--- src/rtl/stopwatch_pkg.sv ---
// Shared types and defaults for the stopwatch control slice.
// No logic; no latency; no flow control.
// Enum encodings are visible on the debug/LED state port.
package stopwatch_pkg;

    typedef enum logic [1:0] {
        IDLE    = 2'd0,
        RUNNING = 2'd1,
        STOPPED = 2'd2,
        LAP     = 2'd3
    } state_t;

    localparam int LOCKOUT_CYCLES_DEF = 4;

endpackage

--- src/rtl/press_lockout.sv ---
// Post-press lockout: accepts a button edge only when the down-counter is idle; ss beats lr.
// Latency: accept outputs are combinational from the edges; lockout starts the next cycle.
// Backpressure: none; presses arriving during lockout are dropped.
module press_lockout
    import stopwatch_pkg::*;
#(
    parameter int LOCKOUT_CYCLES = LOCKOUT_CYCLES_DEF
) (
    input  logic clk,
    input  logic n_rst,
    input  logic ss_edge,
    input  logic lr_edge,
    output logic accept_ss,
    output logic accept_lr
);

    // A zero lockout still needs a 1-bit counter; it is simply always reloaded with 0.
    localparam int CNT_W = (LOCKOUT_CYCLES > 0) ? $clog2(LOCKOUT_CYCLES + 1) : 1;
    localparam logic [CNT_W-1:0] LOAD_VAL = CNT_W'(LOCKOUT_CYCLES);

    logic [CNT_W-1:0] cnt;
    logic             open;
    logic             any_press;

    assign open      = (cnt == '0);
    assign any_press = ss_edge | lr_edge;
    assign accept_ss = open & ss_edge;
    assign accept_lr = open & lr_edge & ~ss_edge;

    always_ff @(posedge clk or negedge n_rst) begin
        if (!n_rst) begin
            cnt <= '0;
        end else if (open && any_press) begin
            cnt <= LOAD_VAL;
        end else if (!open) begin
            cnt <= cnt - CNT_W'(1);
        end
    end

endmodule

--- src/rtl/stopwatch_ctrl.sv ---
// Stopwatch control FSM: sequences counter enable/clear and lap capture; lap mode under STOPWATCH_LAP_EN.
// Latency: press in cycle N changes state/pulses in N+1; count_inc is combinational with tick.
// Backpressure: none; tick is never stalled, presses in lockout are discarded.
module stopwatch_ctrl
    import stopwatch_pkg::*;
#(
    parameter int LOCKOUT_CYCLES = LOCKOUT_CYCLES_DEF
) (
    input  logic       clk,
    input  logic       n_rst,
    input  logic       ss_edge,
    input  logic       lr_edge,
    input  logic       tick,
    output logic       count_en,
    output logic       count_inc,
    output logic       count_clr,
    output logic       lap_capture,
    output logic       freeze,
    output logic [1:0] state
);

    state_t cur;
    logic   accept_ss;
    logic   accept_lr;
`ifdef STOPWATCH_LAP_EN
    logic   lap_q;
`endif

    press_lockout #(
        .LOCKOUT_CYCLES(LOCKOUT_CYCLES)
    ) u_lockout (
        .clk      (clk),
        .n_rst    (n_rst),
        .ss_edge  (ss_edge),
        .lr_edge  (lr_edge),
        .accept_ss(accept_ss),
        .accept_lr(accept_lr)
    );

    always_ff @(posedge clk or negedge n_rst) begin
        if (!n_rst) begin
            cur       <= IDLE;
            count_clr <= 1'b0;
`ifdef STOPWATCH_LAP_EN
            lap_q     <= 1'b0;
`endif
        end else begin
            count_clr <= 1'b0;
`ifdef STOPWATCH_LAP_EN
            lap_q     <= 1'b0;
`endif
            case (cur)
                IDLE: begin
                    if (accept_ss) cur <= RUNNING;
                end
                RUNNING: begin
                    if (accept_ss) begin
                        cur <= STOPPED;
`ifdef STOPWATCH_LAP_EN
                    end else if (accept_lr) begin
                        cur   <= LAP;
                        lap_q <= 1'b1;
`endif
                    end
                end
                STOPPED: begin
                    if (accept_ss) begin
                        cur <= RUNNING;
                    end else if (accept_lr) begin
                        cur       <= IDLE;
                        count_clr <= 1'b1;
                    end
                end
`ifdef STOPWATCH_LAP_EN
                LAP: begin
                    if (accept_ss) begin
                        cur <= STOPPED;
                    end else if (accept_lr) begin
                        lap_q <= 1'b1;
                    end
                end
`endif
                default: cur <= IDLE;
            endcase
        end
    end

    assign state     = cur;
    assign count_en  = (cur == RUNNING) || (cur == LAP);
    assign count_inc = count_en & tick;
`ifdef STOPWATCH_LAP_EN
    assign lap_capture = lap_q;
    assign freeze      = (cur == LAP);
`else
    assign lap_capture = 1'b0;
    assign freeze      = 1'b0;
`endif

endmodule

--- config.mk ---
export PLATFORM = asap7
export DESIGN_NAME = stopwatch_ctrl
export DESIGN_NICKNAME = d
export VERILOG_FILES = /design/src/rtl/stopwatch_pkg.sv /design/src/rtl/press_lockout.sv /design/src/rtl/stopwatch_ctrl.sv
export SDC_FILE = /design/constraint.sdc
export NUM_CORES = 1
export LEC_CHECK = 0
export ABC_CLOCK_PERIOD_IN_PS = 220
export BUFFER_PORTS_ARGS = -buffer_cell BUFx3_ASAP7_75t_R
export CAP_MARGIN = 20
export CORE_AREA = 1 1 5.1 5.3
export CORNER = TC
export CTS_CLUSTER_DIAMETER = 30
export DETAILED_ROUTE_END_ITERATION = 16
export DIE_AREA = 0 0 6.1 6.3
export GPL_TIMING_DRIVEN = 0
export SLEW_MARGIN = 30
export SYNTH_ARGS = -nofsm -noshare
export SYNTH_HDL_FRONTEND = slang
export SYNTH_SLANG_ARGS = --single-unit
--- constraint.sdc ---
# times in ps, capacitances in fF
create_clock -name clk -period 220 [get_ports clk]
set_clock_uncertainty 5 [all_clocks]
set_input_delay 44 -clock clk [delete_from_list [all_inputs] [get_ports clk]]
set_output_delay 44 -clock clk [all_outputs]
set_load 5 [all_outputs]
# ---- After elaboration in Yosys (flattened, before gate mapping)
# Cells that the tools add are included.
dict set report op_classes {
  addsub 1
  n_mul 0
  div_mod_pow 0
  magnitude_cmp 0
  eq_ne 7
  shifts 0
  mux 10
  bitwise_logic 6
  reduce_logical 5
}
# operator n
set ops {}
lappend ops {{$mux W2} 4}
lappend ops {{$mux W3} 2}
lappend ops {{$ne A2 B2 Y1 const B} 3}
lappend ops {{$pmux W2 S3} 1}
lappend ops {{$and A1 B1 Y1} 4}
lappend ops {{$eq A2 B2 Y1 const B} 2}
lappend ops {{$logic_not A3 Y1} 1}
lappend ops {{$mux W1} 3}
lappend ops {{$ne A3 B3 Y1 const B} 1}
lappend ops {{$reduce_and A3 Y1} 1}
lappend ops {{$sub A3 B1 Y3 const B} 1}
lappend ops {{$eq A2 B1 Y1 const B} 1}
lappend ops {{$logic_not A2 Y1} 1}
lappend ops {{$logic_and A1 B1 Y1} 1}
lappend ops {{$logic_or A1 B1 Y1} 1}
lappend ops {{$not A1 Y1} 1}
lappend ops {{$or A1 B1 Y1} 1}
dict set report word_totals {
  ff_bits 6
  latch_bits 0
  ram_bits 0
  rom_bits 0
  input_bits 5
  output_inout_bits 7
  wordCells 32
  mem_count 0
}

# ---- Depth between registers and ports, before layout
# Gate-level depths: netlist of run 1.
dict set report depth {
  depth_word 6
  mapped_depth 3
  depth_no_buf 3
}

# ---- Modules after synthesis
# A second synthesis of run 1 with hierarchy kept.
dict set report unflattened {
  hier_cells 36
  area_unflattened_um2 4.841
}
# mod n_inst cells_per_inst area_per_inst_um2 seq_area_each_um2
set modules_own_cells {}
lappend modules_own_cells {press_lockout 1 17 2.449 1.137}
lappend modules_own_cells {stopwatch_ctrl 1 19 2.391 1.137}

# ---- Worst setup path before layout of run 1
# OpenSTA, ideal clock, no wires.
dict set report synth_path {
  kind {reg-to-output}
  start {reg cur[0], in the netlist state[0]}
  end {out state[0]}
  arrival_ps 137.0
  required_ps 171.0
  path_slack_ps 34.0
  stages_incl_launch_ff 3
  n_path_buf 1
  path_cell_list {DFFASRHQNx1 -> INVx1 -> BUFx2}
}
# element line
set synth_lines {}
lappend synth_lines {{from (decl)} stopwatch_ctrl.sv:22} ;# state_t cur;
lappend synth_lines {{from (signal assigned)} stopwatch_ctrl.sv:42} ;# cur <= IDLE;
lappend synth_lines {{from (signal assigned)} stopwatch_ctrl.sv:54} ;# if (accept_ss) cur <= RUNNING;
lappend synth_lines {{from (signal assigned)} stopwatch_ctrl.sv:58} ;# cur <= STOPPED;
lappend synth_lines {{to (decl)} stopwatch_ctrl.sv:19} ;# output logic [1:0] state
# No word-level cell between the ends.

# ---- Worst setup path after layout of run 1
dict set report layout_path {
  start {reg cur[0], in the netlist state[0]}
  end {out count_inc}
}
dict set report layout_via {
  elab_chain_len 3
  elab_cells_between_ends 4
  cone_classes {eq/ne (2); bitwise (1); reduce/logical (1)}
}
# element line
set layout_rtl {}
lappend layout_rtl {{$eq A2 B1 Y1 / $eq A2 B2 Y1 (equally long branches)} stopwatch_ctrl.sv:89} ;# assign count_en = (cur == RUNNING) || (cur == LAP);
lappend layout_rtl {{$logic_or A1 B1 Y1 *} stopwatch_ctrl.sv:89}
lappend layout_rtl {{$and A1 B1 Y1 *} stopwatch_ctrl.sv:90} ;# assign count_inc = count_en & tick;
lappend layout_rtl {{to (decl)} stopwatch_ctrl.sv:15} ;# output logic count_inc,
# Mark *: on every way between the ends. The rest lies on a longest branch, timed or not.

==> results of run 1 <==
[cells by family (layout without fill, tap and decap cells)]
logic type | after synthesis | after routing
other cells | 2 | 8
simple gates | 10 | 10
flops | 6 | 6
buf+inv | 9 | 23
compound gates | 5 | 5
[path summary, 6_finish.rpt]
kind,end,slack (ps),cells past startpoint
hold reg to reg,u_lockout.cnt[2]$_DFFE_PN0P_,56,1
max in group asynchronous,count_clr$_DFF_PN0_,185,2
setup reg to reg,state[1]$_DFFE_PN0P_,42,3
setup / recovery,count_inc,11,3
min in group clk,count_clr$_DFF_PN0_,22,2
hold / removal,u_lockout.cnt[2]$_DFFE_PN0P_,9,2
[Yosys cell counts, drive strengths merged]
cell	number
AND2	4
BUF	3
TIEHI	1
AO21	2
NOR2	2
NAND2	1
AO32	1
OAI21	2
INV	6
AND4	1
TIELO	1
DFFASRHQN	6
AND3	2
[power by group through the flow]
| stage | registers (W) | logic (W) | clock network (W) |
|---|---|---|---|
| 3_5_place_dp | 0.0000606 | 0.0000902 | 0 |
| 5_1_grt | 0.0000609 | 0.0000989 | 0.0000266 |
| 3_3_place_gp | 0.0000602 | 0.0000890 | 0 |
| 4_1_cts | 0.0000600 | 0.0000906 | 0.0000254 |
| 6_report | 0.0000598 | 0.0000939 | 0.0000249 |
| 2_1_floorplan | 0.0000589 | 0.0000698 | 0 |
[metrics by stage]
| step | setup slack, ps | util [%] | std cells | hold WS, ps | instance area, µm² |
|---|---|---|---|---|---|
| floorplan | 34.0 | - | 38 | 17.8 | 4.65 |
| global placement | 41.6 | 38.5 | 77 | 33.4 | 6.31 |
| detailed placement | 40.4 | 38.5 | 77 | 33.4 | 6.31 |
| CTS | 0.152 | 40.3 | 81 | 9.07 | 6.60 |
| global route | 4.69 | 40.9 | 82 | 9.08 | 6.71 |
| finish | 11.0 | 40.9 | 82 | 9.47 | 6.71 |
[area by class of cell]
class / count / area [µm²]
Sequential cell: 6 / 2.27
Fill cell: 103 / 9.70
Multi-Input combinational cell: 15 / 1.55
Timing Repair Buffer: 11 / 0.948
Buffer: 3 / 0.219
Inverter: 6 / 0.277
Clock buffer: 3 / 0.219
Tie cell: 8 / 0.350
Tap cell: 30 / 0.875
[flip-flops by register name (all words and copies together) (netlist names)]
register       cells
count_clr          1
state              2
u_lockout.cnt      3
[metal layers]
metal	wire, µm	vias to the layer above
M1	-	128
M2	29	170
M3	29	18
M4	9	5
M5	5	0
M6	0	0
M7	0	-
[placed cells by master, fill, tap and decap left out, drive strengths merged]
cell	n
AO32	1
AO21	2
AND2	4
BUF	17
NOR2	2
TIELO	2
AND3	2
AND4	1
NAND2	1
INV	6
TIEHI	6
OAI21	2
DFFASRHQN	6
[worst max-delay path: cells and delay by family (launching register included)]
| family | cells | cell delay, ps |
|---|---|---|
| DFF | 1 | 64 |
| and+or+nand+nor | 1 | 21 |
| buffers and inverters | 2 | 39 |
[repair_timing]
action | 4_1_cts | 5_1_grt
setup buffers | 0 | 1
endpoints found under the setup margin | 0 | 2
hold buffers | 1 | 0
resized for setup | 0 | 1
hold endpoints to repair | 6 | 0
==> impl_results.md, run 1 <==
- Sequential area share after synthesis: 51.8%
- M2 usage: 5.88%
- Fraction of the mapped netlist area in adder cells: 0%
- Clock Path Buffers: 2
- Starting density of the core: 26.8%
- M3 GRT Util: 3.66%
- # DRC: 0
- Via count: 321
- Core area: 16.4 µm²
- Leak Pwr: 4.43 nW
- Total congestion overflow: 0
- Tmin final: 209 ps
- Clock Latency Late Sink: 36 ps
- Cell internal pwr: 0.000106 W
- Port Buffers: 9
- WL final: 74 µm
- Logic gate share of total power: 52.6%
- Total GRT Usage: 2.72%
- CP startpoint: state[0]$_DFFE_PN0P_
- Switching power: 0.0000723 W
- Layout cell share with drive strength beyond 1: 46.2%
- Fmax: 4780 MHz
- Clk Tree Root Cell: BUFx2
- Chip width: 6.10 µm
- Post-Syn Area: 4.39 µm²
- Hpwl dp: 63.6 µm
- Worst EP arrival: 160 ps
- Xor and xnor area share after synthesis: 0%
- CP Cell Sequence: INVx2, AND2x2, BUFx3
- Final Max Slew Viols: 0
- CTS Sinks: 6
- Pre-antenna DRT Iters: 3
- Final hold vios: 0
- Complex-gate fraction of the synthesized area: 12.0%
- Synth warnings: 1
- Clk pwr share: 13.9%
- CP Launch Type: flop
- Maximum fanout along the worst path: 4
- Layout Area Growth over Synthesis: 52.8%
- Via density: 3.91
- Row cnt: 15
- Yosys reg bits: 6
- Post-synthesis cell count: 32
- Setup_tns: 0 ps
- Synth top area share: 51.8%
- Total power: 0.000179 W
- CP Data Required Time: 171 ps
- PD cells: 26600 nW/µm²
- Slew margin rel.: 86.0%
- Status: complete, no violations
- Number of CTS-inserted buffers: 3
- Number of global-route vias before repair: 311
- Top post-synthesis cells by area: DFFASRHQNx1, AND2x2, INVx1, OAI21x1, BUFx2
- Crit-path max cell delay: 64 ps
- RSZ-0062 raised after global routing: no
- Yosys cell types: 14
- Clock-pin slew on the worst setup and hold paths: 12 ps
- Simple-gate share of the synthesized area: 23.3%
- Routed wire per std cell: 0.902 µm
- Antenna-violating nets left: 0
- CTS tree: built
- Die ar.: 38.4 µm²
- Max Cap Viol: 0
- CP max-delay cell: DFFASRHQNx1
- Worst Max-Slew Pin Slew: 44.8 ps
- Worst Path Class, Setup: reg2out
- R2R Path Start: u_lockout.cnt[0]$_DFFE_PN0P_
- Hold Crit Class: in2async
- Chip height: 6.30 µm
- Antenna cell count: 0
- Avg Cell Area, Syn: 0.137 µm²
- First-pass GRT wire length: 125 µm
- Worst VDD drop: 4.83 mV
- Nets: 59
- Endpoint class of the critical path: primary output
- Switching fraction of total power: 40.5%
- GP Congestion: 0.457
- Final setup vio count: 0
- Largest net degree at the start of global routing: 7
- H-tree depth: 1
- M4 usage: 1.26%
- Initial DRC count: 6
- Busiest grt layer: M2
- Tcrit/Tclk final: 95.0%
- Largest family of logic cells by synthesized area: simple AND/OR/NAND/NOR gates
- Io pins: 12
- Share of power burned in registers: 33.5%
- Biggest area consumer among synthesized cells: DFFASRHQNx1
Note: power is estimated with default switching activity, not from simulation.
==> run 2: changes to the inputs <==
BUFFER_PORTS_ARGS = -buffer_cell BUFx2_ASAP7_75t_R   (was -buffer_cell BUFx3_ASAP7_75t_R)
==> run 2 against run 1 <==
Register-to-register slack improved by 2 ps; final area fell by 2.0%; largest cell class unchanged; combinational power fell by 4.3%; critical path type unchanged; clock power barely moved; sequential share of layout area rose by 0.68 points; worst hold slack improved by 3.4 ps; global-route usage fell by 0.33 points; die area did not move.
==> impl_results.md, run 2 (synthesis gave the netlist of run 1 again) <==
- Total power: 0.000174 W
- Final setup vio count: 0
- Setup_tns: 0 ps
- Via density: 4.11
- WP buf/inv: 2
- CP Data Required Time: 171 ps
- Commonest non-fill, non-tap cells in the layout: BUFx2, DFFASRHQNx1, TIEHIx1
- M4 WL post-DR: 13 µm
- CTS Sinks: 6
- CTS tree: built
- Layout cell share with drive strength beyond 1: 46.2%
- Setup WS post-layout: 7.67 ps
- Status: complete, no violations
- Total GRT Usage: 2.39%
- Clock-pin slew on the worst setup and hold paths: 12 ps
- Final hold vios: 0
- Chip width: 6.10 µm
- Crit-path max cell delay: 64 ps
- Total congestion overflow: 0
- Maximum fanout along the worst path: 4
- Tmin final: 212 ps
- Io pins: 12
- Worst Path Class, Setup: reg2out
- Starting density of the core: 26.8%
- Chip height: 6.30 µm
- CP Cell Sequence: INVx2, AND2x2, BUFx2
- CP max-delay cell: DFFASRHQNx1
- Endpoint class of the critical path: primary output
- Worst VDD drop: 5.94 mV
- Final Max Slew Viols: 0
- Worst EP arrival: 163 ps
- Most common cell after layout, fill and taps aside: BUFx2
- Antenna-violating nets left: 0
- WL final: 71 µm
- Fmax: 4710 MHz
- Worst Max-Slew Pin Slew: 43.5 ps
- Tcrit/Tclk final: 96.5%
- Number of CTS-inserted buffers: 3
- Pre-antenna DRT Iters: 1
- Setup Slack @ Placement: 37.5 ps
- Clock Latency Late Sink: 36 ps
- Row cnt: 15
- RSZ-0062 raised after global routing: no
- Final non-filler cell total: 82
- Max Cap Viol: 0
- Routed wire per std cell: 0.866 µm
- CP Launch Type: flop
- PD cells: 26500 nW/µm²
- Placed insts: 77
- Slew margin rel.: 86.4%
- Layout Area Growth over Synthesis: 49.8%
- CP delay by family, top: flip-flops
- GP Congestion: 0.457
- Antenna cell count: 0
- Die ar.: 38.4 µm²
- First-pass GRT wire length: 111 µm
- # DRC: 0
- Number of global-route vias before repair: 281
- Highest metal used: M5
- Hpwl dp: 59.8 µm
- Port Buffers: 9
- Clock Path Buffers: 2
- Largest Register: u_lockout.cnt
- Wl on M2: 23 µm
- Leak Pwr: 4.05 nW
- Initial DRC count: 0
- M3 WL post-DR: 30 µm
- Core area: 16.4 µm²
- Number of flip-flops in the largest register: 3
- Largest net degree at the start of global routing: 7
- Nets: 59
- H-tree depth: 1
- Via count: 337
- Clk Tree Root Cell: BUFx2
- Hold Crit Class: in2async
[run 2: cell types whose count changed in the layout (fill, tap and decap cells not counted)]
| cell | change |
|---|---|
| BUFx2 | +9 |
| BUFx3 | -9 |
[run 2: area by class of cell]
| class | count | area, µm² |
|---|---|---|
| fill | 92 | 9.83 |
| sequential | 6 | 2.27 |
| multi-input combinational | 15 | 1.55 |
| tap | 30 | 0.875 |
| timing repair buffer | 11 | 0.816 |
| tie | 8 | 0.350 |
| inverter | 6 | 0.277 |
| clock buffer | 3 | 0.219 |
| buffer | 3 | 0.219 |
[run 2: layer usage]
metal | vias to the layer above | global-route usage, %
M5 | 0 | 2.39
M2 | 178 | 4.23
M3 | 22 | 3.66
M7 | - | 0
M1 | 128 | -
M6 | 0 | 0
M4 | 9 | 1.83
[run 2: power by group]
group | total (W) | internal [W] | switching [W] | leakage (nW)
clock network | 0.0000249 | 0.0000138 | 0.0000111 | 0.205
logic | 0.0000899 | 0.0000414 | 0.0000485 | 2.88
registers | 0.0000595 | 0.0000473 | 0.0000123 | 0.964
[run 2: final timing paths]
| check | startpoint | end | slack (ps) | cells after the start |
|---|---|---|---|---|
| hold reg to reg | u_lockout.cnt[2]$_DFFE_PN0P_ | u_lockout.cnt[2]$_DFFE_PN0P_ | 56 | 1 |
| hold / removal | n_rst | u_lockout.cnt[2]$_DFFE_PN0P_ | 13 | 2 |
| setup / recovery | state[0]$_DFFE_PN0P_ | count_inc | 8 | 3 |
| max in group asynchronous | n_rst | u_lockout.cnt[0]$_DFFE_PN0P_ | 183 | 2 |
| min in group clk | lr_edge | count_clr$_DFF_PN0_ | 25 | 2 |
| setup reg to reg | u_lockout.cnt[0]$_DFFE_PN0P_ | state[1]$_DFFE_PN0P_ | 44 | 3 |
[run 2: worst register-to-register path: cells and delay by family (launching register included)]
family             cells  stage delay (ps)
and+or+nand+nor        1               41
DFF                    1               71
AOI/OAI and AO/OA      2               41
[run 2: what timing repair did]
action / CTS / global route
gates cloned: 0 / 0
hold endpoints to repair: 6 / 0
hold buffers: 1 / 0
endpoints found under the setup margin: 2 / 2
setup buffers: 0 / 1
gates resized for setup: 1 / 0
[run 2: metrics by stage]
step / hold WS, ps / util, % / area, µm²
after global routing: 13.8 / 40.1 / 6.58
final: 12.9 / 40.1 / 6.58
after detailed placement: 36.7 / 37.7 / 6.18
after floorplan: 17.8 / - / 4.65
after CTS: 12.8 / 39.6 / 6.49
after global placement: 36.5 / 37.7 / 6.18
==> run 3: changes to the inputs <==
CELL_PAD_IN_SITES_DETAIL_PLACEMENT = 1   (was default)
CELL_PAD_IN_SITES_GLOBAL_PLACEMENT = 2   (was default)
PLACE_DENSITY_LB_ADDON = 0.1   (was default)
==> run 3 against run 2 <==
Worst setup slack gained 2.2 ps; routed wire length up 11%; critical endpoint unchanged; utilization grew 0.18 points; sequential power increased by 0.7%; fmax is 1.0% higher; via count decreased by 2.4%.
==> impl_results.md, run 3 (synthesis gave the netlist of run 1 again) <==
- Fmax: 4760 MHz
- Layout Area Growth over Synthesis: 50.5%
- CTS Sinks: 6
- Initial DRC count: 0
- Worst VDD drop: 4.10 mV
- Pre-antenna DRT Iters: 1
- Row cnt: 15
- CP Launch Type: flop
- Antenna cell count: 0
- Die ar.: 38.4 µm²
- CTS tree: built
- Core area: 16.4 µm²
- Setup_tns: 0 ps
- Setup Slack @ Placement: 35.5 ps
- WL final: 79 µm
- Total congestion overflow: 0
- First-pass GRT wire length: 136 µm
- Register-to-register setup slack: 40 ps
- Slew margin rel.: 85.9%
- RSZ-0062 raised after global routing: no
- Number of CTS-inserted buffers: 3
- Max Cap Viol: 0
- Tcrit/Tclk final: 95.5%
- Routed wire per std cell: 0.963 µm
- Status: complete, no violations
- Final hold vios: 0
- Maximum fanout along the worst path: 4
- Starting density of the core: 26.8%
- Worst Max-Slew Pin Slew: 45.2 ps
- Hpwl dp: 67.4 µm
- Clock Path Buffers: 2
- Busiest grt layer: M2
- Largest net degree at the start of global routing: 7
- H-tree depth: 1
- Worst Path Class, Setup: reg2out
- Setup WS post-layout: 9.88 ps
- Largest Register: u_lockout.cnt
- PD cells: 26700 nW/µm²
- CP startpoint: state[0]$_DFFE_PN0P_
- Antenna-violating nets left: 0
- Io pins: 12
- Clock Latency Late Sink: 35 ps
- Leak Pwr: 4.14 nW
- Most common cell after layout, fill and taps aside: BUFx2
- R2R Path Start: u_lockout.cnt[0]$_DFFE_PN0P_
- Final Max Slew Viols: 0
- Clk Tree Root Cell: BUFx2
- Final setup vio count: 0
- Commonest non-fill, non-tap cells in the layout: BUFx2, DFFASRHQNx1, TIEHIx1
- M4 usage: 2.64%
- Layout cell share with drive strength beyond 1: 46.2%
- # DRC: 0
- Chip width: 6.10 µm
- M3 GRT Util: 4.88%
- Chip height: 6.30 µm
- Number of flip-flops in the largest register: 3
- M2 usage: 5.27%
- Total GRT Usage: 2.91%
- Nets: 59
- CP Data Required Time: 171 ps
- Via count: 329
- Via density: 4.01
- Port Buffers: 9
- Hold Crit Class: in2async
- Clock-pin slew on the worst setup and hold paths: 13 ps
- Worst EP arrival: 161 ps
- Number of global-route vias before repair: 339
- GP Congestion: 0.463
- Tmin final: 210 ps
- Endpoint class of the critical path: primary output
[run 3: cell types whose count changed in the layout (fill, tap and decap cells not counted)]
cell | previous run | this run
BUFx2 | 16 | 14
BUFx3 | 1 | 3
[run 3: metal layers]
layer,wire length (µm),vias up,part of all wire (%)
M6,0,0,0
M5,7,0,8.9
M3,38,16,48
M7,0,-,0
M4,6,10,7.6
M2,27,175,34
M1,-,128,-
[run 3: path summary, 6_finish.rpt]
check | endpoint | depth (start not counted)
hold reg to reg | u_lockout.cnt[2]$_DFFE_PN0P_ | 1
setup / recovery | count_inc | 3
hold / removal | u_lockout.cnt[2]$_DFFE_PN0P_ | 2
setup reg to reg | state[1]$_DFFE_PN0P_ | 3
min in group clk | count_clr$_DFF_PN0_ | 2
max in group asynchronous | state[1]$_DFFE_PN0P_ | 2
[run 3: layout make-up]
type,instances,area [µm²]
plain buffers,3,0.219
repair buffers,11,0.846
tie cells,8,0.350
clock buffers,3,0.219
fillers,124,9.80
well taps,30,0.875
multi-input cells,15,1.55
inverters,6,0.277
flip-flops and latches,6,2.27
[run 3: power breakdown]
part / leakage, nW / switching [W] / internal, W
clock network: 0.205 / 0.0000109 / 0.0000138
registers: 0.964 / 0.0000127 / 0.0000472
logic: 2.97 / 0.0000488 / 0.0000429
total: 4.14 / 0.0000724 / 0.000104
[run 3: metrics by stage]
step / hold WS, ps / utilization (%) / instance area (µm²) / total power, W / instances
after floorplan: 17.8 / - / 4.65 / 0.000129 / 38
after detailed placement: 37.1 / 37.7 / 6.18 / 0.000147 / 77
after global routing: 12.0 / 40.3 / 6.60 / 0.000185 / 82
final: 13.4 / 40.3 / 6.60 / 0.000176 / 82
after CTS: 13.5 / 39.6 / 6.50 / 0.000174 / 81
after global placement: 36.7 / 37.7 / 6.18 / 0.000146 / 77
[run 3: what timing repair did]
item                                    4_1_cts  5_1_grt
hold endpoints to repair                      6        0
gates resized for setup                       2        1
hold buffers                                  1        0
setup buffers                                 0        1
gates cloned                                  0        0
endpoints found under the setup margin        2        2
[run 3: critical path, stage by stage, from the launching register on]
cell         delay [ps]
DFFASRHQNx1          66
INVx2                16
AND2x2               21
BUFx3                22
